Note: the PDK is modified. The flow below ran on IHP SG13G2 with a modified .lib file, in which the cells' delays, pin capacitances and power were randomly rescaled. The results are therefore not those of the original IHP SG13G2. The other PDK files (.lef, .gds, wire RC) are unchanged.

File: src/rtl/match_log_pkg.sv
// -----------------------------------------------------------------------------
// match_log_pkg
// Shared constants for the match event logger: default widths and depth, the
// record width (a record is packed as {ovf, gap}), and the saturation maxima of
// the gap measurement and the total-match counter.
// -----------------------------------------------------------------------------
package match_log_pkg;

    localparam int GAP_W_DEF = 8;
    localparam int CNT_W_DEF = 16;
    localparam int DEPTH_DEF = 4;

    // One FIFO record: {ovf, gap}.
    localparam int REC_W_DEF = GAP_W_DEF + 1;

    localparam int GAP_MAX_DEF = (1 << GAP_W_DEF) - 1;
    localparam int CNT_MAX_DEF = (1 << CNT_W_DEF) - 1;

endpackage : match_log_pkg

File: src/rtl/event_fifo.sv
// -----------------------------------------------------------------------------
// event_fifo
// Synchronous first-word-fall-through FIFO, WIDTH x DEPTH (DEPTH a power of 2,
// at least 2). The head entry is visible on data_o whenever empty_o is low.
//
// Ports:
//   clk      in   clock, rising edge
//   rst_n    in   asynchronous active-low reset
//   flush_i  in   synchronous flush, beats push and pop
//   push_i   in   write data_i; accepted when not full, or full with a pop
//   data_i   in   WIDTH  record to write
//   pop_i    in   advance the head; ignored while empty
//   data_o   out  WIDTH  head record, zero while empty
//   full_o   out  FIFO full
//   empty_o  out  FIFO empty
// -----------------------------------------------------------------------------
module event_fifo #(
    parameter int WIDTH = 9,
    parameter int DEPTH = 4
) (
    input  logic             clk,
    input  logic             rst_n,
    input  logic             flush_i,
    input  logic             push_i,
    input  logic [WIDTH-1:0] data_i,
    input  logic             pop_i,
    output logic [WIDTH-1:0] data_o,
    output logic             full_o,
    output logic             empty_o
);

    localparam int AW = $clog2(DEPTH);

    // One extra pointer bit separates full from empty when the indices match.
    logic [AW:0]      wr_ptr_q, wr_ptr_d;
    logic [AW:0]      rd_ptr_q, rd_ptr_d;
    logic [WIDTH-1:0] mem_q [DEPTH];
    logic             do_push;
    logic             do_pop;

    assign empty_o = (wr_ptr_q == rd_ptr_q);
    assign full_o  = (wr_ptr_q[AW] != rd_ptr_q[AW]) &&
                     (wr_ptr_q[AW-1:0] == rd_ptr_q[AW-1:0]);

    // A full FIFO can still take a write when the head leaves on the same edge.
    assign do_pop  = pop_i && !empty_o;
    assign do_push = push_i && (!full_o || do_pop);

    assign data_o  = empty_o ? '0 : mem_q[rd_ptr_q[AW-1:0]];

    always_comb begin
        // NOTE: every always_comb output gets a default first so no path leaves it unassigned (no latch).
        wr_ptr_d = wr_ptr_q;
        rd_ptr_d = rd_ptr_q;
        if (flush_i) begin
            wr_ptr_d = '0;
            rd_ptr_d = '0;
        end else begin
            if (do_push) wr_ptr_d = wr_ptr_q + (AW+1)'(1);
            if (do_pop)  rd_ptr_d = rd_ptr_q + (AW+1)'(1);
        end
    end

    // NOTE: state registers use non-blocking assignment so every flop samples pre-edge values.
    always_ff @(posedge clk or negedge rst_n) begin
        if (!rst_n) begin
            wr_ptr_q <= '0;
            rd_ptr_q <= '0;
        end else begin
            wr_ptr_q <= wr_ptr_d;
            rd_ptr_q <= rd_ptr_d;
        end
    end

    // NOTE: storage has no reset; empty pointers gate data_o, so stale words are never visible.
    always_ff @(posedge clk) begin
        if (do_push && !flush_i) begin
            mem_q[wr_ptr_q[AW-1:0]] <= data_i;
        end
    end

endmodule : event_fifo

File: src/rtl/match_event_logger.sv
// -----------------------------------------------------------------------------
// match_event_logger
// Logs match events from a serial sequence detector. Each det_in=1 edge is an
// event; the logger measures the number of edges since the previous event,
// queues {ovf, gap} records in an FWFT FIFO, counts logged events and flags
// records lost to a full FIFO.
//
// Ports:
//   clk        in   clock, rising edge
//   reset      in   asynchronous active-low reset
//   det_in     in   detector match output, one event per high edge
//   en         in   logging enable (FIFO push and total_cnt)
//   clr        in   synchronous clear of all logging state
//   rec_ready  in   consumer takes the head record
//   rec_valid  out  a record is available
//   rec_gap    out  GAP_W  gap of the head record
//   rec_ovf    out  head record gap saturated
//   total_cnt  out  CNT_W  saturating count of events logged with en=1
//   dropped    out  sticky: a record was lost to a full FIFO
// -----------------------------------------------------------------------------
module match_event_logger
    import match_log_pkg::*;
#(
    parameter int GAP_W = GAP_W_DEF,
    parameter int CNT_W = CNT_W_DEF,
    parameter int DEPTH = DEPTH_DEF
) (
    input  logic             clk,
    input  logic             reset,
    input  logic             det_in,
    input  logic             en,
    input  logic             clr,
    input  logic             rec_ready,
    output logic             rec_valid,
    output logic [GAP_W-1:0] rec_gap,
    output logic             rec_ovf,
    output logic [CNT_W-1:0] total_cnt,
    output logic             dropped
);

    localparam int               REC_W   = GAP_W + 1;
    localparam logic [GAP_W-1:0] GAP_MAX = '1;
    localparam logic [CNT_W-1:0] CNT_MAX = '1;

    logic [GAP_W-1:0] gap_cnt_q, gap_cnt_d;
    logic [CNT_W-1:0] total_q, total_d;
    logic             dropped_q, dropped_d;

    logic [GAP_W:0]   gap_inc;
    logic [GAP_W-1:0] gap_sat;
    logic             gap_ovf;
    logic             push;
    logic             pop;
    logic             fifo_full;
    logic             fifo_empty;
    logic [REC_W-1:0] rec_in;
    logic [REC_W-1:0] rec_out;

    always_comb begin
        // The extra bit of gap_inc lets the overflow test see gap_cnt+1 unclipped.
        gap_inc = {1'b0, gap_cnt_q} + (GAP_W+1)'(1);
        gap_sat = (gap_cnt_q == GAP_MAX) ? GAP_MAX : gap_inc[GAP_W-1:0];
        gap_ovf = (gap_inc >= {1'b0, GAP_MAX});
        rec_in  = {gap_ovf, gap_sat};

        // clr masks both the event and the consumer handshake on its edge.
        push = det_in && en && !clr;
        pop  = !fifo_empty && rec_ready && !clr;

        gap_cnt_d = gap_sat;
        total_d   = total_q;
        dropped_d = dropped_q;
        if (clr) begin
            gap_cnt_d = '0;
            total_d   = '0;
            dropped_d = 1'b0;
        end else begin
            // Events restart the gap measurement even while logging is disabled.
            if (det_in) gap_cnt_d = '0;
            if (push && (total_q != CNT_MAX)) total_d = total_q + CNT_W'(1);
            if (push && fifo_full && !pop) dropped_d = 1'b1;
        end
    end

    always_ff @(posedge clk or negedge reset) begin
        if (!reset) begin
            gap_cnt_q <= '0;
            total_q   <= '0;
            dropped_q <= 1'b0;
        end else begin
            gap_cnt_q <= gap_cnt_d;
            total_q   <= total_d;
            dropped_q <= dropped_d;
        end
    end

    event_fifo #(
        .WIDTH (REC_W),
        .DEPTH (DEPTH)
    ) u_fifo (
        .clk     (clk),
        .rst_n   (reset),
        .flush_i (clr),
        .push_i  (push),
        .data_i  (rec_in),
        .pop_i   (pop),
        .data_o  (rec_out),
        .full_o  (fifo_full),
        .empty_o (fifo_empty)
    );

    assign rec_valid = !fifo_empty;
    assign rec_gap   = rec_out[GAP_W-1:0];
    assign rec_ovf   = rec_out[GAP_W];
    assign total_cnt = total_q;
    assign dropped   = dropped_q;

endmodule : match_event_logger

File: config.mk
export PLATFORM = ihp-sg13g2
export DESIGN_NAME = match_event_logger
export DESIGN_NICKNAME = d
export VERILOG_FILES = /design/src/rtl/match_log_pkg.sv /design/src/rtl/event_fifo.sv /design/src/rtl/match_event_logger.sv
export SDC_FILE = /design/constraint.sdc
export NUM_CORES = 1
export LEC_CHECK = 0
export BUFFER_PORTS_ARGS = -buffer_cell sg13g2_buf_4
export CORE_ASPECT_RATIO = 0.8
export CORE_MARGIN = 20
export CORE_UTILIZATION = 63
export CTS_CLUSTER_SIZE = 4
export DETAILED_ROUTE_END_ITERATION = 6
export LIB_FILES = /design/modified/sg13g2_stdcell_typ_1p20V_25C.lib
export PLACE_DENSITY_LB_ADDON = 0.15
export SLEW_MARGIN = 20
export SYNTH_ARGS = -nofsm -noshare
export SYNTH_HDL_FRONTEND = slang
export SYNTH_SLANG_ARGS = --single-unit
export TNS_END_PERCENT = 100
File: constraint.sdc
create_clock -name clk -period 2.15 [get_ports clk]
set_input_delay 0.3225 -clock clk [delete_from_list [all_inputs] [get_ports clk]]
set_output_delay 0.3225 -clock clk [all_outputs]
set_load 0.005 [all_outputs]
File: ihp-sg13g2_excerpts/config.mk
# Excerpt of ihp-sg13g2/config.mk
# The design's config.mk overrides what is set with ?=.
export DONT_USE_CELLS += \
sg13g2_lgcp_1 \
sg13g2_sighold \
sg13g2_slgcp_1 \
sg13g2_dfrbp_2
export IO_PLACER_V ?= Metal2
export IO_PLACER_H ?= Metal3
export CORE_MARGIN ?= 17.5
export PLACE_DENSITY ?= 0.65
export MIN_ROUTING_LAYER    ?= Metal2
export MAX_ROUTING_LAYER    ?= Metal5
File: ihp-sg13g2_excerpts/tech.lef
# Excerpt of ihp-sg13g2/lef/sg13g2_tech.lef
LAYER Metal1
  TYPE ROUTING ;
  DIRECTION HORIZONTAL ;
  PITCH 0.42 ;
  WIDTH 0.16 ;
END Metal1
LAYER Metal2
  TYPE ROUTING ;
  DIRECTION VERTICAL ;
  PITCH 0.48 ;
  WIDTH 0.20 ;
END Metal2
LAYER Metal3
  TYPE ROUTING ;
  DIRECTION HORIZONTAL ;
  PITCH 0.42 ;
  WIDTH 0.20 ;
END Metal3
LAYER Metal4
  TYPE ROUTING ;
  DIRECTION VERTICAL ;
  PITCH 0.48 ;
  WIDTH 0.20 ;
END Metal4
LAYER Metal5
  TYPE ROUTING ;
  DIRECTION HORIZONTAL ;
  PITCH 0.42 ;
  WIDTH 0.20 ;
END Metal5
# Excerpt of ihp-sg13g2/lef/sg13g2_stdcell.lef
SITE CoreSite
  CLASS CORE ;
  SIZE 0.48 BY 3.78 ;
END CoreSite
File: ihp-sg13g2_excerpts/setRC.tcl
# Excerpt of ihp-sg13g2/setRC.tcl
# kohm/um and pF/um, for estimates until the routed wires are extracted.
set_layer_rc -layer Metal2 -resistance 2.53519E-03 -capacitance 1.69121E-04
set_layer_rc -layer Metal3 -resistance 1.54329E-03 -capacitance 1.82832E-04
set_layer_rc -layer Metal4 -resistance 6.31424E-04 -capacitance 1.66454E-04
set_layer_rc -layer Metal5 -resistance 6.84051E-04 -capacitance 8.57431E-05
set_wire_rc -signal -resistance 2.07259E-03 -capacitance 1.73072E-04
set_wire_rc -clock -resistance 2.48603E-03 -capacitance 1.44812E-04
File: ihp-sg13g2_excerpts/modified/cells.lib
/* Modified .lib (not the original IHP SG13G2 values) */
/* Excerpt of the modified library that the flow read. Cells: for some kinds of gate, the type with
   the most total area after synthesis (run 1). It also covers part of the worst setup path after
   synthesis (run 1). Delay tables are given for some arcs of that path, cut to the rows and columns
   near its slews and loads. Of an arc's conditions, only those that set its delay on the path are
   kept. The other tables are samples, cut to their first index points. Other cells, attributes and
   tables are omitted. */
/* /design/modified/sg13g2_stdcell_typ_1p20V_25C.lib (modified) */
library (sg13g2_stdcell_typ_1p20V_25C) {
  delay_model : table_lookup;
  capacitive_load_unit (1,pf);
  leakage_power_unit : "1pW";
  time_unit : "1ns";
  voltage_unit : "1V";
  input_threshold_pct_fall : 50;
  input_threshold_pct_rise : 50;
  nom_voltage : 1.2;
  output_threshold_pct_fall : 50;
  output_threshold_pct_rise : 50;
  slew_lower_threshold_pct_fall : 20;
  slew_lower_threshold_pct_rise : 20;
  slew_upper_threshold_pct_fall : 80;
  slew_upper_threshold_pct_rise : 80;
  power_lut_template (POWER_7x7ds1) {
    variable_1 : input_transition_time;
    variable_2 : total_output_net_capacitance;
  }
  lu_table_template (TIMING_DELAY_7x7ds1) {
    variable_1 : input_net_transition;
    variable_2 : total_output_net_capacitance;
  }
  power_lut_template (passive_POWER_7x1ds1) {
    variable_1 : input_transition_time;
  }
  cell (sg13g2_a21oi_1) {
    area : 9.072;
    cell_leakage_power : 68.6862;
    pin (Y) {
      direction : "output";
      function : "!((A1*A2)+B1)";
      timing () {
        related_pin : "A1";
        timing_sense : negative_unate;
        timing_type : combinational;
        cell_rise (TIMING_DELAY_7x7ds1) {
          index_1 ("0.0186, 0.0966");
          index_2 ("0.001, 0.0234");
          values ( \
            "0.0258006, 0.0982867", \
            "0.0399563, 0.116139" \
          );
        }
      }
    }
    pin (A1) {
      direction : "input";
      capacitance : 0.00304406;
      rise_capacitance : 0.00301578;
      fall_capacitance : 0.00307234;
    }
    pin (A2) {
      direction : "input";
      capacitance : 0.00307998;
      rise_capacitance : 0.00312678;
      fall_capacitance : 0.00303319;
    }
    pin (B1) {
      direction : "input";
      capacitance : 0.00290707;
      rise_capacitance : 0.00297829;
      fall_capacitance : 0.00283587;
    }
  }
  cell (sg13g2_and2_1) {
    area : 9.072;
    cell_leakage_power : 114.216;
    pin (X) {
      direction : "output";
      function : "(A*B)";
      internal_power () {
        related_pin : "B";
        rise_power (POWER_7x7ds1) {
          index_1 ("0.0186, 0.0966");
          index_2 ("0.001, 0.0234");
          values ( \
            "0.00818467, 0.00860622", \
            "0.00792645, 0.00830381" \
          );
        }
      }
    }
    pin (A) {
      direction : "input";
      capacitance : 0.00284767;
      rise_capacitance : 0.00284969;
      fall_capacitance : 0.00284563;
    }
    pin (B) {
      direction : "input";
      capacitance : 0.00284045;
      rise_capacitance : 0.00290024;
      fall_capacitance : 0.00278067;
    }
  }
  cell (sg13g2_and4_1) {
    area : 14.5152;
    pin (X) {
      direction : "output";
      function : "(A*B*C*D)";
      timing () {
        related_pin : "D";
        timing_sense : positive_unate;
        timing_type : combinational;
        cell_fall (TIMING_DELAY_7x7ds1) {
          index_1 ("0.0186, 0.0966");
          index_2 ("0.001, 0.0234");
          values ( \
            "0.0460629, 0.0825147", \
            "0.0704111, 0.107163" \
          );
        }
      }
    }
    pin (A) {
      direction : "input";
      capacitance : 0.00265414;
      rise_capacitance : 0.00263917;
      fall_capacitance : 0.00266912;
    }
    pin (B) {
      direction : "input";
      capacitance : 0.00279528;
      rise_capacitance : 0.00283389;
      fall_capacitance : 0.00275667;
    }
    pin (C) {
      direction : "input";
      capacitance : 0.00279013;
      rise_capacitance : 0.00283917;
      fall_capacitance : 0.0027411;
    }
    pin (D) {
      direction : "input";
      capacitance : 0.00279905;
      rise_capacitance : 0.00285865;
      fall_capacitance : 0.00273943;
    }
  }
  cell (sg13g2_buf_1) {
    area : 7.2576;
    cell_leakage_power : 63.9839;
    pin (X) {
      direction : "output";
      function : "A";
    }
    pin (A) {
      direction : "input";
      capacitance : 0.00203705;
      rise_capacitance : 0.00206346;
      fall_capacitance : 0.00201065;
    }
  }
  cell (sg13g2_buf_4) {
    area : 14.5152;
    pin (X) {
      direction : "output";
      function : "A";
      timing () {
        related_pin : "A";
        timing_sense : positive_unate;
        timing_type : combinational;
        cell_fall (TIMING_DELAY_7x7ds1) {
          index_1 ("0.0186, 0.0966, 0.174");
          index_2 ("0.001, 0.0936");
          values ( \
            "0.0505801, 0.102583", \
            "0.0808745, 0.133695", \
            "0.100865, 0.155375" \
          );
        }
      }
    }
    pin (A) {
      direction : "input";
      capacitance : 0.00333193;
      rise_capacitance : 0.00347328;
      fall_capacitance : 0.0031906;
    }
  }
  cell (sg13g2_dfrbpq_1) {
    area : 48.9888;
    cell_leakage_power : 449.254;
    pin (Q) {
      direction : "output";
      function : "IQ";
      timing () {
        related_pin : "CLK";
        timing_sense : non_unate;
        timing_type : rising_edge;
        cell_rise (TIMING_DELAY_7x7ds1) {
          index_1 ("0.0186, 0.0966, 0.174");
          index_2 ("0.001, 0.0234");
          values ( \
            "0.156312, 0.221556", \
            "0.193883, 0.259702", \
            "0.219552, 0.28525" \
          );
        }
      }
    }
    pin (CLK) {
      direction : "input";
      capacitance : 0.00382216;
      rise_capacitance : 0.0040977;
      fall_capacitance : 0.00350069;
      internal_power () {
        rise_power (passive_POWER_7x1ds1) {
          index_1 ("0.0186, 0.0966");
          values ( \
            "0.00673855, 0.0065029" \
          );
        }
      }
    }
    pin (D) {
      direction : "input";
      capacitance : 0.00195908;
      rise_capacitance : 0.00194515;
      fall_capacitance : 0.00197301;
    }
    pin (RESET_B) {
      direction : "input";
      capacitance : 0.00701959;
      rise_capacitance : 0.00703329;
      fall_capacitance : 0.00700816;
    }
    ff (IQ,IQN) {
      clear : "RESET_B'";
      clocked_on : "CLK";
      next_state : "D";
    }
  }
  cell (sg13g2_inv_1) {
    area : 5.4432;
    cell_leakage_power : 47.2524;
    pin (Y) {
      direction : "output";
      function : "!(A)";
      timing () {
        related_pin : "A";
        timing_sense : negative_unate;
        timing_type : combinational;
        cell_rise (TIMING_DELAY_7x7ds1) {
          index_1 ("0.0186, 0.0966, 0.174");
          index_2 ("0.001, 0.0234");
          values ( \
            "0.0154235, 0.0636727", \
            "0.0298751, 0.0955342", \
            "0.0370945, 0.120773" \
          );
        }
      }
    }
    pin (A) {
      direction : "input";
      capacitance : 0.00298215;
      rise_capacitance : 0.00303597;
      fall_capacitance : 0.00292834;
    }
  }
  cell (sg13g2_mux2_1) {
    area : 18.144;
    cell_leakage_power : 256.193;
    pin (X) {
      direction : "output";
      function : "(!S*A0)+(S*A1)";
      timing () {
        related_pin : "S";
        timing_sense : negative_unate;
        timing_type : combinational;
        when : "(A0 * !A1)";
        cell_fall (TIMING_DELAY_7x7ds1) {
          index_1 ("0.174, 0.3294, 0.6408");
          index_2 ("0.001, 0.0234");
          values ( \
            "0.125623, 0.168449", \
            "0.145458, 0.188346", \
            "0.174471, 0.217374" \
          );
        }
      }
      internal_power () {
        related_pin : "S";
        rise_power (POWER_7x7ds1) {
          index_1 ("0.0186, 0.0966");
          index_2 ("0.001, 0.0234, 0.039");
          values ( \
            "0.00526453, 0.00548527, 0.00550122", \
            "0.00521155, 0.0054211, 0.00545498" \
          );
        }
      }
    }
    pin (A0) {
      direction : "input";
      capacitance : 0.00297519;
      rise_capacitance : 0.00302062;
      fall_capacitance : 0.00292975;
    }
    pin (A1) {
      direction : "input";
      capacitance : 0.00308653;
      rise_capacitance : 0.00313178;
      fall_capacitance : 0.00304128;
    }
    pin (S) {
      direction : "input";
      capacitance : 0.00540383;
      rise_capacitance : 0.00545335;
      fall_capacitance : 0.00535431;
    }
  }
  cell (sg13g2_nand2b_1) {
    area : 9.072;
    pin (Y) {
      direction : "output";
      function : "!(!A_N*B)";
      timing () {
        related_pin : "A_N";
        timing_sense : positive_unate;
        timing_type : combinational;
        cell_fall (TIMING_DELAY_7x7ds1) {
          index_1 ("0.0186, 0.0966, 0.174");
          index_2 ("0.001, 0.0234");
          values ( \
            "0.0419757, 0.10632", \
            "0.0635549, 0.128296", \
            "0.0769428, 0.141883" \
          );
        }
      }
    }
    pin (A_N) {
      direction : "input";
      capacitance : 0.0029821;
      rise_capacitance : 0.00302189;
      fall_capacitance : 0.00294231;
    }
    pin (B) {
      direction : "input";
      capacitance : 0.00402374;
      rise_capacitance : 0.00418113;
      fall_capacitance : 0.00386636;
    }
  }
  cell (sg13g2_nand4_1) {
    area : 10.8864;
    cell_leakage_power : 57.6902;
    pin (Y) {
      direction : "output";
      function : "!(A*B*C*D)";
    }
    pin (A) {
      direction : "input";
      capacitance : 0.00381847;
      rise_capacitance : 0.00386029;
      fall_capacitance : 0.00377664;
    }
    pin (B) {
      direction : "input";
      capacitance : 0.00400375;
      rise_capacitance : 0.00413228;
      fall_capacitance : 0.00387521;
    }
    pin (C) {
      direction : "input";
      capacitance : 0.00402866;
      rise_capacitance : 0.0041741;
      fall_capacitance : 0.00388323;
    }
    pin (D) {
      direction : "input";
      capacitance : 0.00398912;
      rise_capacitance : 0.00415129;
      fall_capacitance : 0.00382697;
    }
  }
  cell (sg13g2_nor2_1) {
    area : 7.2576;
    cell_leakage_power : 62.1926;
    pin (Y) {
      direction : "output";
      function : "!(A+B)";
    }
    pin (A) {
      direction : "input";
      capacitance : 0.00413532;
      rise_capacitance : 0.00409656;
      fall_capacitance : 0.00417408;
    }
    pin (B) {
      direction : "input";
      capacitance : 0.00396992;
      rise_capacitance : 0.00407017;
      fall_capacitance : 0.00386966;
    }
  }
  cell (sg13g2_nor4_2) {
    area : 21.7728;
    pin (Y) {
      direction : "output";
      function : "!(A+B+C+D)";
      timing () {
        related_pin : "B";
        timing_sense : negative_unate;
        timing_type : combinational;
        cell_rise (TIMING_DELAY_7x7ds1) {
          index_1 ("0.0186, 0.0966");
          index_2 ("0.0468, 0.078");
          values ( \
            "0.282095, 0.418635", \
            "0.301852, 0.438665" \
          );
        }
      }
    }
    pin (A) {
      direction : "input";
      capacitance : 0.00783208;
      rise_capacitance : 0.0077416;
      fall_capacitance : 0.00792254;
    }
    pin (B) {
      direction : "input";
      capacitance : 0.00777534;
      rise_capacitance : 0.00775174;
      fall_capacitance : 0.00779892;
    }
    pin (C) {
      direction : "input";
      capacitance : 0.007714;
      rise_capacitance : 0.0077522;
      fall_capacitance : 0.0076758;
    }
    pin (D) {
      direction : "input";
      capacitance : 0.0075262;
      rise_capacitance : 0.0077774;
      fall_capacitance : 0.00727499;
    }
  }
  cell (sg13g2_o21ai_1) {
    area : 9.072;
    cell_leakage_power : 88.648;
    pin (Y) {
      direction : "output";
      function : "!((A1+A2)*B1)";
      timing () {
        related_pin : "A1";
        timing_sense : negative_unate;
        timing_type : combinational;
        cell_rise (TIMING_DELAY_7x7ds1) {
          index_1 ("0.0186, 0.0966, 0.174");
          index_2 ("0.001, 0.0234");
          values ( \
            "0.0574837, 0.192319", \
            "0.0819995, 0.220188", \
            "0.0979402, 0.244038" \
          );
        }
      }
    }
    pin (A1) {
      direction : "input";
      capacitance : 0.00451788;
      rise_capacitance : 0.004642;
      fall_capacitance : 0.00439375;
    }
    pin (A2) {
      direction : "input";
      capacitance : 0.0044764;
      rise_capacitance : 0.0047269;
      fall_capacitance : 0.0042259;
    }
    pin (B1) {
      direction : "input";
      capacitance : 0.0043009;
      rise_capacitance : 0.00442149;
      fall_capacitance : 0.00418032;
    }
  }
  cell (sg13g2_or3_1) {
    area : 12.7008;
    cell_leakage_power : 99.9769;
    pin (X) {
      direction : "output";
      function : "(A+B+C)";
      timing () {
        related_pin : "A";
        timing_sense : positive_unate;
        timing_type : combinational;
        cell_rise (TIMING_DELAY_7x7ds1) {
          index_1 ("0.0186, 0.0966");
          index_2 ("0.001, 0.0234, 0.039");
          values ( \
            "0.0451895, 0.0925379, 0.123135", \
            "0.0738094, 0.121434, 0.152003" \
          );
        }
      }
    }
    pin (A) {
      direction : "input";
      capacitance : 0.00238669;
      rise_capacitance : 0.00239643;
      fall_capacitance : 0.00237697;
    }
    pin (B) {
      direction : "input";
      capacitance : 0.00232542;
      rise_capacitance : 0.00235923;
      fall_capacitance : 0.00229161;
    }
    pin (C) {
      direction : "input";
      capacitance : 0.00221083;
      rise_capacitance : 0.00229944;
      fall_capacitance : 0.00212224;
    }
  }
  cell (sg13g2_tiehi) {
    area : 7.2576;
    cell_leakage_power : 36.001;
    pin (L_HI) {
      direction : "output";
      function : "1";
    }
  }
  cell (sg13g2_xnor2_1) {
    area : 14.5152;
    cell_leakage_power : 153.866;
    pin (Y) {
      direction : "output";
      function : "!(A^B)";
      timing () {
        related_pin : "A";
        timing_sense : non_unate;
        timing_type : combinational;
        cell_rise (TIMING_DELAY_7x7ds1) {
          index_1 ("0.0186, 0.0966, 0.174");
          index_2 ("0.001, 0.0234, 0.039");
          values ( \
            "0.0369893, 0.126762, 0.187916", \
            "0.0557177, 0.148636, 0.210038", \
            "0.0673521, 0.16753, 0.229461" \
          );
        }
      }
    }
    pin (A) {
      direction : "input";
      capacitance : 0.00579044;
      rise_capacitance : 0.00582463;
      fall_capacitance : 0.00575626;
    }
    pin (B) {
      direction : "input";
      capacitance : 0.00524096;
      rise_capacitance : 0.0052629;
      fall_capacitance : 0.00521902;
    }
  }
}
Results with the modified .lib:
; ---- Yosys cells after proc, flatten, opt, wreduce, memory -nomap -nowiden
; Memory sizes are Yosys's and may differ from the RTL's.
; Index checks and enable logic that the tools add are counted.
[word_totals]
mem_count = 1
ramBits = 36
ff_bits = 31
output_inout_bits = 27
inputBits = 6
word_cells = 50
[mem_list]
columns = name, words, width, rd, rd_ports_with_merged_regs, write_ports, line_no
row1 = u_fifo.mem_q, 4, 9, 1, 0, 1, event_fifo.sv:37  ; logic [WIDTH-1:0] mem_q [DEPTH];
[classes]
magnitude_cmp = 1
mux = 14
addsub = 4
eq_ne = 5
reduce_logical = 20
[op_table]
columns = operator, count
row1 = two-way mux 16 bit, 2
row2 = two-way mux 8 bit, 3
row3 = adder 16 x 1 -> 16 bit (second input constant), 1
row4 = inequality test 16 bit (second input constant), 1
row5 = two-way mux 3 bit, 4
row6 = logical AND 1 bit, 11
row7 = adder 8 x 1 -> 9 bit (second input constant), 1
row8 = greater-or-equal comparator 9 x 8 -> 1 bit (second input constant), 1
row9 = two-way mux 9 bit, 1
row10 = equality test 8 bit (second input constant), 1
row11 = nonzero test 2 bit, 4
row12 = adder 3 x 1 -> 3 bit (second input constant), 2
row13 = logical NOT 1 bit, 4
row14 = two-way mux 1 bit, 4
row15 = equality test 3 bit, 1
row16 = equality test 2 bit, 1
row17 = logical OR 1 bit, 1
row18 = inequality test 1 bit, 1

; ---- Depth between registers and ports, before layout
; Gate-level depths: netlist (run 1).
[depth]
word_depth = 10
mapped_depth = 6
ltp_nobuf = 4

; ---- Modules after synthesis
; A second synthesis (run 1) with hierarchy kept.
[unflattened]
hier_cells = 283
hier_area_um2 = 6154.4
[by_module_without_submodules]
columns = mod, area_each_um2, cells_per_inst, seq_area_each_um2, instances
row1 = event_fifo, 3759.4, 144, 2057.5, 1
row2 = match_event_logger, 2395.0, 139, 1224.7, 1

; ---- Worst setup path before layout (run 1)
; OpenSTA, ideal clock, no wires.
[synth_timing]
kind = input to register
start = input port clr
end = memory u_fifo.mem_q[2][3]
required_ns = 2.032
path_stages = 6
n_path_buf = 2
setup_time_ns = 0.118
setup_slack_ns = 1.031
arrival_time_ns = 1.001
cell_sequence = buf_4 > nand2b_1 > and4_1 > buf_4 > nor4_2 > mux2_1
[synth_between]
elab_chain_len = 8
word_cells_on_any_way = 9
classes_between = mux: 2 / reduce/logical: 7
[synth_rtl]
columns = item, line_no
row1 = start: declaration, match_event_logger.sv:32  ; input logic clr,
row2 = logical NOT 1 bit (*), "event_fifo.sv:77, match_event_logger.sv:67, match_event_logger.sv:68"
row3 = logical AND 1 bit, match_event_logger.sv:68  ; pop = !fifo_empty && rec_ready && !clr;
row4 = logical AND 1 bit, event_fifo.sv:46  ; assign do_pop = pop_i && !empty_o;
row5 = logical OR 1 bit, event_fifo.sv:47  ; assign do_push = push_i && (!full_o || do_pop);
row6 = logical AND 1 bit, event_fifo.sv:47
row7 = logical AND 1 bit (*), event_fifo.sv:77  ; if (do_push && !flush_i) begin
row8 = two-way mux 1 bit (*), event_fifo.sv:77
row9 = two-way mux 1 bit (not written as such) (*), event_fifo.sv:78  ; mem_q[wr_ptr_q[AW-1:0]] <= data_i;
row10 = end: declaration, event_fifo.sv:37
; Mark *: on every way between the ends. The rest lies on a longest branch, timed or not.

; ---- Worst setup path in the final report (run 1)
[layout_timing]
start = register u_fifo.rd_ptr_q[0]
end = output port rec_gap[6]
[layout_between]
elab_chain_len = 2
word_cells_on_any_way = 3
classes_between = eq/ne: 1 / mux: 1 / memory: 1
[layout_rtl]
columns = item, line_no
row1 = start: declaration, event_fifo.sv:36  ; logic [AW:0] rd_ptr_q, rd_ptr_d;
row2 = start signal: assignment, event_fifo.sv:71  ; rd_ptr_q <= rd_ptr_d;
row3 = memory (4 x 9 bit) or equality test 3 bit (tied branches), --
row4 = two-way mux 9 bit (*), event_fifo.sv:49  ; assign data_o = empty_o ? '0 : mem_q[rd_ptr_q[AW-1:0]];
row5 = end: declaration, match_event_logger.sv:35  ; output logic [GAP_W-1:0] rec_gap,
; Marked as above.

; ---- Use of the excerpt's cells after synthesis (run 1)
[synth_cells_by_type]
columns = cell, count, area_um2
row1 = dfrbpq_1, 67, 3282.2
row2 = mux2_1, 43, 780.2
row3 = and2_1, 19, 172.4
row4 = a21oi_1, 17, 154.2
row5 = nand4_1, 14, 152.4
row6 = o21ai_1, 14, 127.0
row7 = and4_1, 7, 101.6
row8 = nor2_1, 14, 101.6
row9 = buf_1, 13, 94.3
row10 = or3_1, 4, 50.8
row11 = inv_1, 9, 49.0
row12 = nor4_2, 2, 43.5
row13 = xnor2_1, 3, 43.5
row14 = buf_4, 2, 29.0
row15 = nand2b_1, 2, 18.1
row16 = tiehi, 1, 7.3
row17 = other types (15), 57, 841.9
row18 = total, 288, 6049.2

; ---- Worst setup path after synthesis (run 1), arc by arc
; OpenSTA, ideal clock, no wires.
[synth_path_start]
kind = input to register
port_arrival_ns = 0.3225
[synth_arcs]
columns = cell, pins, edges, in_slew_ns, fanout, output_load_pF, arc_delay_ns
row1 = buf_4, A to X, fall to fall, 0.0000, 8, 0.0247, 0.0566
row2 = nand2b_1, A_N to Y, fall to fall, 0.0268, 2, 0.0066, 0.0602
row3 = and4_1, D to X, fall to fall, 0.0354, 1, 0.0032, 0.0549
row4 = buf_4, A to X, fall to fall, 0.0154, 6, 0.0261, 0.0634
row5 = nor4_2, B to Y, fall to rise, 0.0280, 9, 0.0491, 0.2944
row6 = mux2_1, S to X, rise to fall, 0.3423, 1, 0.0020, 0.1485
[synth_capture]
arrival_time_ns = 1.0006
required_ns = 2.0315
setup_slack_ns = 1.0309

Results with the modified .lib:
==> results of run 1 <==
## metrics by stage
step	util, %	hold slack (ns)	power [W]	setup slack [ns]	area [um^2]
2_1_floorplan	-	0.243	0.00117	1.03	6300
3_3_place_gp	74.1	0.258	0.00122	0.767	6720
3_5_place_dp	74.1	0.267	0.00122	0.710	6720
4_1_cts	80.6	0.178	0.00232	0.527	7300
5_1_grt	80.6	0.162	0.00239	0.457	7300
6_report	80.6	0.187	0.00230	0.534	7300
## flip-flops by register name, indices dropped and copies added, names as in the netlist
name	cells
u_fifo.rd_ptr_q	3
gap_cnt_q	8
dropped	1
u_fifo.wr_ptr_q	3
total_cnt	16
u_fifo.mem_q	36
## cell type report
class	count	area share, %
Tie cell	36	3.58
Clock buffer	30	7.95
Timing Repair Buffer	50	8.15
Inverter	9	0.671
Multi-Input combinational cell	193	34.7
Sequential cell	67	45.0
## placed cells by master, fill, tap and decap left out
cell type  synthesis  routed
dfrbpq_1          67      67
buf_4              2      46
mux2_1            43      43
tiehi              1      36
and2_1            19      19
buf_1             13      18
a21oi_1           17      17
buf_8              2      16
nor2_1            14      14
o21ai_1           14      14
nand4_1           14      14
nand3_1           10      10
mux4_1             9       9
inv_1              9       9
nand2_1            8       8
and4_1             7       7
nor2b_1            7       7
nor3_1             7       7
and3_1             5       5
or3_1              4       4
xnor2_1            3       3
nand3b_1           2       2
nand2b_1           2       2
nor4_2             2       2
xor2_1             1       1
or2_1              1       1
a21o_1             1       1
nor3_2             1       1
nor4_1             1       1
a221oi_1           1       1
## layer usage
metal | routed length, um | share of wire, %
Metal5 | 0 | 0
Metal4 | 258 | 2.5
Metal3 | 4890 | 47
Metal2 | 5270 | 51
## power groups by stage
stage,Clock (W),Sequential (W),Combinational (W)
after global routing,0.00116,0.00108,0.000150
after CTS,0.00110,0.00108,0.000137
after floorplan,0,0.00107,0.000103
after global placement,0,0.00108,0.000135
after detailed placement,0,0.00109,0.000137
final,0.00109,0.00108,0.000138
## logic make-up (layout without fill, tap and decap cells)
group,Yosys count,in the layout
other,1,36
AO/OA/AOI/OAI,33,33
XOR/XNOR,4,4
AND/OR/NAND/NOR,104,104
multiplexers,52,52
flip-flops,67,67
buffers and inverters,27,89
## worst max path at each step
stage / slack, ns / start / endpoint
after CTS: 0.53 / u_fifo.rd_ptr_q[0] / rec_gap[6]
after global routing: 0.46 / u_fifo.rd_ptr_q[0] / rec_gap[6]
after detailed placement: 0.71 / clr / u_fifo.mem_q[2][3]
after floorplan: 1.03 / clr / u_fifo.mem_q[2][3]
final: 0.53 / u_fifo.rd_ptr_q[0] / rec_gap[6]
after global placement: 0.77 / clr / u_fifo.mem_q[2][3]
## critical path: cells and delay by family, from the launching register on
| kind | cells | cell delay [ns] |
|---|---|---|
| xor gates and xnor gates | 1 | 0.16 |
| buffers and inverters | 2 | 0.22 |
| and+or+nand+nor | 2 | 0.27 |
| DFF | 1 | 0.39 |
==> impl_metrics.ini, run 1 <==
[clock_tree]
cts_resized = 0
cts.sinks = 67
h-tree-depth = 4
postCtsSetupBuffers = 0
clk_pin_slew_worst_paths_ns = 0.03
cts_made_buffers = 17
clock_latency_ns = 0.25
cts_root_buf = buf_4
cts_buffer_depth = 2
postCtsHoldBufs = 0
cts_tree = built

[placed_design]
place_inst = 355
port_buffers = 32
place.gp.congestion = 0.482
hpwl_um = 7720

[floorplanning]
taps = 0
core_um2 = 9060
die_h_um = 128
initial_core_util_pct = 66.8
rows = 22
die_w_um = 150
io_pins = 33
die_area_um2 = 19100

[sta]
setup_viol = 0
finalClockSkew_ns = 0.00352
finalHoldViolCount = 0
max_slew_margin_pct = 85.6
rsz0062_at_grt = false
finalCriticalPeriod_ns = 1.62
tns_ns = 0
drv_fanout = 1
clock.fmax_mhz = 619
fin_crit_sh_pct = 75.2
slew_viol_final = 0
worst_pin_slew_ns = 0.361

[finish]
fillers = 324
drive_above_1_share_pct = 16.9
nets = 380
diodes = 0
layoutNonFillerInstCount = 385
regArea_um2 = 3280
syn_to_final_growth_pct = 20.7
multi_input_area_um2 = 2530

[power_and_ir_drop]
power_frac_seq_pct = 46.7
internal_power_w = 0.00180
power_frac_comb_pct = 6.0
clkPwrFrac_pct = 47.3
swShare_pct = 22.0
power.net_switching_w = 0.000507
max-vdd-ir-drop_uv = 3410
leakagePower_nw = 117
powerDensity_nw_per_um2 = 316

[global_routing]
groute.layer.metal2.usage_pct = 19.6
grt_pass1_vias = 2508
busiest_layer = Metal2
grtUsagemetal4_pct = 0
overflow = 0
grt_use_total_pct = 8.02
antenna_found_initial = 0
use_metal3_pct = 13.2
grt_max_degree = 17
grt_pass1_wl_um = 16700

[min_path]
min_from = clr
hold_class = input pin to register
whs_endpoint = total_cnt[15]
whs_path_depth = 2

[logic_synthesis]
ys_top_cells_by_count = dfrbpq_1, mux2_1, and2_1
yosys.area.top_type_share_pct = 54.3
syn_inst = 288
synth.avg_cell_area_um2 = 21.0
ys.flop_type = dfrbpq_1
synth_comb_area_leader = multiplexers
synthDistinctLibCells = 31
yosysTopAreaCell = dfrbpq_1
synth.yosys.seq_area_share_pct = 54.3
yosys.area_share.simple_pct = 17.2
synth-compound-area-share_pct = 5.10
muxShareOfSynthArea_pct = 18.6
netlist_area_um2 = 6050
synth_xor_area_share_pct = 0.960
yosys_register_bits = 67
synth_area_leaders = dfrbpq_1, mux2_1, mux4_1, and2_1, a21oi_1
yosysMostFrequentCell = dfrbpq_1
yosys_warnings = 1

[critical_path]
critPathCaptureType = output pin
crit_fanout = 8
crit_chain = xnor2_1, nand3b_1, buf_1, and2_1, buf_4
crit_slowest_cell = dfrbpq_1
path_class = register to output pin
startpoint_type = register
regToRegSetupSlack_ns = 0.82
max_stage_delay_ns = 0.39
worst_r2r_path_depth = 5
worstReg2RegStart = u_fifo.rd_ptr_q[0]
cp.required_ns = 1.83
r2r_end = u_fifo.mem_q[1][4]
crit_arrival_ns = 1.29

[outcome]
run_status = finished, violations left
violations = max-fanout violations

[job]
max_cap_viol_count = 0

[routing]
route.detailed.drc = 0
routed_wl_um = 10400
vias = 2431
wl_per_cell_um = 27.1
ant_nets = 0
first_pass_iters = 4
via_per_inst = 6.31
first_iter_violations = 143
Power figures use the tool's default switching activity.
==> run 2, diff against run 1 <==
- CORE_UTILIZATION: 63 -> 59
- clock period: 2.15 -> 1.5 ns (I/O delays scaled with it)
Results with the modified .lib:
==> impl_metrics.ini, run 2 (synthesis results as in run 1) <==
[outcome]
run_status = finished, violations left
violations = max-fanout violations

[clock_tree]
cts_root_buf = buf_4
clock_latency_ns = 0.25
postCtsHoldBufs = 0
clk_pin_slew_worst_paths_ns = 0.03
cts_resized = 0
cts_made_buffers = 17
cts_buffer_depth = 2
cts.sinks = 67
postCtsSetupBuffers = 0
h-tree-depth = 4
cts_tree = built

[critical_path]
crit_slowest_cell = dfrbpq_1
worst-path-stages = 5
cp.required_ns = 1.27
startpoint_type = register
critPathCaptureType = output pin
crit_arrival_ns = 1.11
crit_family = flip-flops
path_class = register to output pin
worst_r2r_path_depth = 6
crit_chain = xnor2_1, nand3b_1, buf_1, and2_1, buf_4
critPathBufInv = 2
crit_fanout = 6
max_stage_delay_ns = 0.28

[routing]
vias = 2416
via_per_inst = 6.21
wl_per_cell_um = 26.3
first_iter_violations = 132
route.detailed.drc = 0
routed_wl_um = 10200
first_pass_iters = 4
ant_nets = 0

[finish]
layout_common_cells = dfrbpq_1, buf_4, mux2_1
largest_reg_flops = 36
final_common_cell = dfrbpq_1
postLayoutCoreUtil_pct = 74.8
nets = 384
fillers = 387
drive_above_1_share_pct = 17.2
finalInstanceArea_um2 = 7330
diodes = 0
syn_to_final_growth_pct = 21.2

[placed_design]
hpwl_um = 7610
dpl_cell_area_um2 = 6750
port_buffers = 32
place.gp.congestion = 0.482

[sta]
finalClockSkew_ns = 0.00465
max_slew_margin_pct = 87.8
slew_viol_final = 0
worst_pin_slew_ns = 0.305
clock.fmax_mhz = 751
rsz0062_at_grt = false
tns_ns = 0
drv_fanout = 1
finalHoldViolCount = 0
fin_crit_sh_pct = 88.7
finalCriticalPeriod_ns = 1.33
setup_viol = 0

[floorplanning]
core_um2 = 9810
die_h_um = 131
initial_core_util_pct = 61.7
die_w_um = 153
die_area_um2 = 20000
rows = 23
io_pins = 33
taps = 0

[global_routing]
grt_pass1_wl_um = 16300
grt_pass1_vias = 2490
grt_use_total_pct = 7.19
grt_max_degree = 17
overflow = 0
antenna_found_initial = 0

[min_path]
hold_class = input pin to register
whs_path_depth = 2

[job]
max_cap_viol_count = 0

[power_and_ir_drop]
max-vdd-ir-drop_uv = 6000
leakagePower_nw = 144
powerDensity_nw_per_um2 = 451
[run 2: stage by stage]
stage               total power [W]  cells  worst slack (ns)  hold WS (ns)
global route                0.00342    389            0.0720        0.0812
floorplan                   0.00168    323             0.478         0.243
detailed placement          0.00176    359             0.349         0.255
global placement            0.00175    359             0.389         0.253
finish                      0.00331    389             0.169        0.0962
CTS                         0.00333    389             0.150        0.0917
[run 2: power breakdown]
part | switching (W) | total, W | internal [W]
registers | 0.0000223 | 0.00153 | 0.00151
logic | 0.000119 | 0.000211 | 0.0000926
clock network | 0.000585 | 0.00156 | 0.000976
total | 0.000726 | 0.00331 | 0.00258
[run 2: metal layers]
| metal | GRT usage, % | wire length, um |
|---|---|---|
| Metal5 | 0 | 0 |
| Metal2 | 17.1 | 5320 |
| Metal3 | 12.2 | 4760 |
| Metal4 | 0 | 167 |
[run 2: cell type report]
type	instances	area, um^2	area share [%]
sequential	67	3280	44.8
multi-input combinational	193	2530	34.5
timing repair buffer	54	628	8.56
clock buffer	30	581	7.92
tie	36	261	3.56
inverter	9	49.0	0.668
[run 2: worst reg2reg max path, delay by kind of cell, from the launching register on]
| family | cells | stage delay (ns) |
|---|---|---|
| buf+inv | 2 | 0.27 |
| simple gates | 2 | 0.25 |
| flops | 1 | 0.28 |
| xor+xnor | 1 | 0.13 |
| mux | 1 | 0.12 |
[run 2: path summary, 6_finish.rpt]
path / startpoint / endpoint / slack [ns]
setup / recovery: u_fifo.rd_ptr_q[1] / rec_gap[4] / 0.17
hold / removal: clr / total_cnt[9] / 0.1
setup reg to reg: u_fifo.rd_ptr_q[1] / u_fifo.mem_q[1][1] / 0.35
hold reg to reg: dropped / dropped / 0.26
max in group asynchronous: reset / total_cnt[15] / 0.91
min in group asynchronous: reset / u_fifo.rd_ptr_q[2] / 0.17
==> run 3, diff against run 2 <==
- CORE_UTILIZATION: 59 -> 53
- PLACE_DENSITY_LB_ADDON: 0.15 -> 0.12
- clock period: 1.5 -> 1.2 ns (I/O delays scaled with it)
Results with the modified .lib:
==> impl_metrics.ini, run 3 (synthesis results as in run 1) <==
[outcome]
run_status = finished, violations left
violations = max-fanout violations

[placed_design]
place.gp.congestion = 0.492
hpwl_um = 7510
port_buffers = 32
dpl_cell_area_um2 = 6810

[finish]
drive_above_1_share_pct = 17.7
finalInstanceArea_um2 = 7400
syn_to_final_growth_pct = 22.4
fillers = 491
nets = 391
final_common_cell = dfrbpq_1
layout_common_cells = dfrbpq_1, buf_4, mux2_1
largest_reg_flops = 36
postLayoutCoreUtil_pct = 68.5
diodes = 0

[clock_tree]
h-tree-depth = 4
postCtsSetupBuffers = 0
cts_resized = 1
postCtsHoldBufs = 0
cts_made_buffers = 17
cts_root_buf = buf_4
cts.sinks = 67
clk_pin_slew_worst_paths_ns = 0.03
cts_tree = built
clock_latency_ns = 0.25
cts_buffer_depth = 2

[floorplanning]
die_area_um2 = 21600
die_h_um = 136
core_um2 = 10800
rows = 24
initial_core_util_pct = 56.0
taps = 0
io_pins = 33
die_w_um = 159

[global_routing]
antenna_found_initial = 0
grt_max_degree = 17
grt_pass1_wl_um = 16300
overflow = 0
grt_pass1_vias = 2525
grt_use_total_pct = 6.82

[sta]
tns_ns = 0
finalClockSkew_ns = 0.00514
hold_slack_ns = 0.107
slew_viol_final = 0
max_slew_margin_pct = 88.2
fin_crit_sh_pct = 93.0
worst_pin_slew_ns = 0.297
rsz0062_at_grt = false
drv_fanout = 1
finalCriticalPeriod_ns = 1.12
setup_viol = 0
finalHoldViolCount = 0
clock.fmax_mhz = 896

[critical_path]
startpoint_type = register
path_class = register to output pin
crit_fanout = 8
critPathCaptureType = output pin
regToRegSetupSlack_ns = 0.13
crit_arrival_ns = 0.94
cp.required_ns = 1.02
worst_r2r_path_depth = 4

[min_path]
hold_class = input pin to async pin

[routing]
route.detailed.drc = 0
wl_per_cell_um = 25.4
vias = 2411
drt-metal2-wl_um = 5010
dr_wl_metal4_um = 125
routed_wl_um = 10100
ant_nets = 0
routed.top_layer = Metal4
via_per_inst = 6.09
first_pass_iters = 4
first_iter_violations = 175
wl_metal3_um = 4920

[power_and_ir_drop]
leakagePower_nw = 177
powerDensity_nw_per_um2 = 557
max-vdd-ir-drop_uv = 12300

[job]
max_cap_viol_count = 0
==> run 3: cell types whose count changed in the layout (fill, tap and decap cells not counted), sizes merged <==
cell  change
buf       +7
==> run 3: power by group <==
| group | internal, W | switching, W |
|---|---|---|
| clock | 0.00122 | 0.000721 |
| sequential | 0.00189 | 0.0000244 |
| combinational | 0.000121 | 0.000151 |
==> run 3: path summary, 6_finish.rpt <==
path / start / end
min: reset / total_cnt[11]
max in group asynchronous: reset / gap_cnt_q[1]
min in group clk: det_in / gap_cnt_q[0]
min reg2reg: dropped / dropped
max: u_fifo.wr_ptr_q[1] / rec_gap[3]
max reg2reg: total_cnt[9] / total_cnt[5]
==> run 3: routing by layer <==
metal   global-route usage, %  vias to the layer above
Metal3                   11.5                       37
Metal5                      0                        -
Metal2                   16.4                     1102
Metal4                      0                        0
Metal1                      -                     1272
==> run 3: cell type report <==
cell class	count	area [um^2]	share of cell area, %
sequential	67	3280	44.3
multi-input combinational	193	2530	34.2
timing repair buffer	61	699	9.44
clock buffer	30	581	7.84
tie	36	261	3.53
inverter	9	49.0	0.662
==> run 3: critical path, stage by stage (launching register included) <==
cell and delay, ns:
dfrbpq_1 0.23, xnor2_1 0.11, nand3b_1 0.11, buf_2 0.12, and2_1 0.05, buf_4 0.05
==> run 3: per-stage QoR <==
step | power (W) | cells | worst slack [ns]
floorplan | 0.00210 | 323 | 0.216
global placement | 0.00220 | 366 | 0.184
detailed placement | 0.00220 | 366 | 0.172
CTS | 0.00416 | 396 | 0.000502
global route | 0.00430 | 396 | 0.00239
finish | 0.00413 | 396 | 0.0835
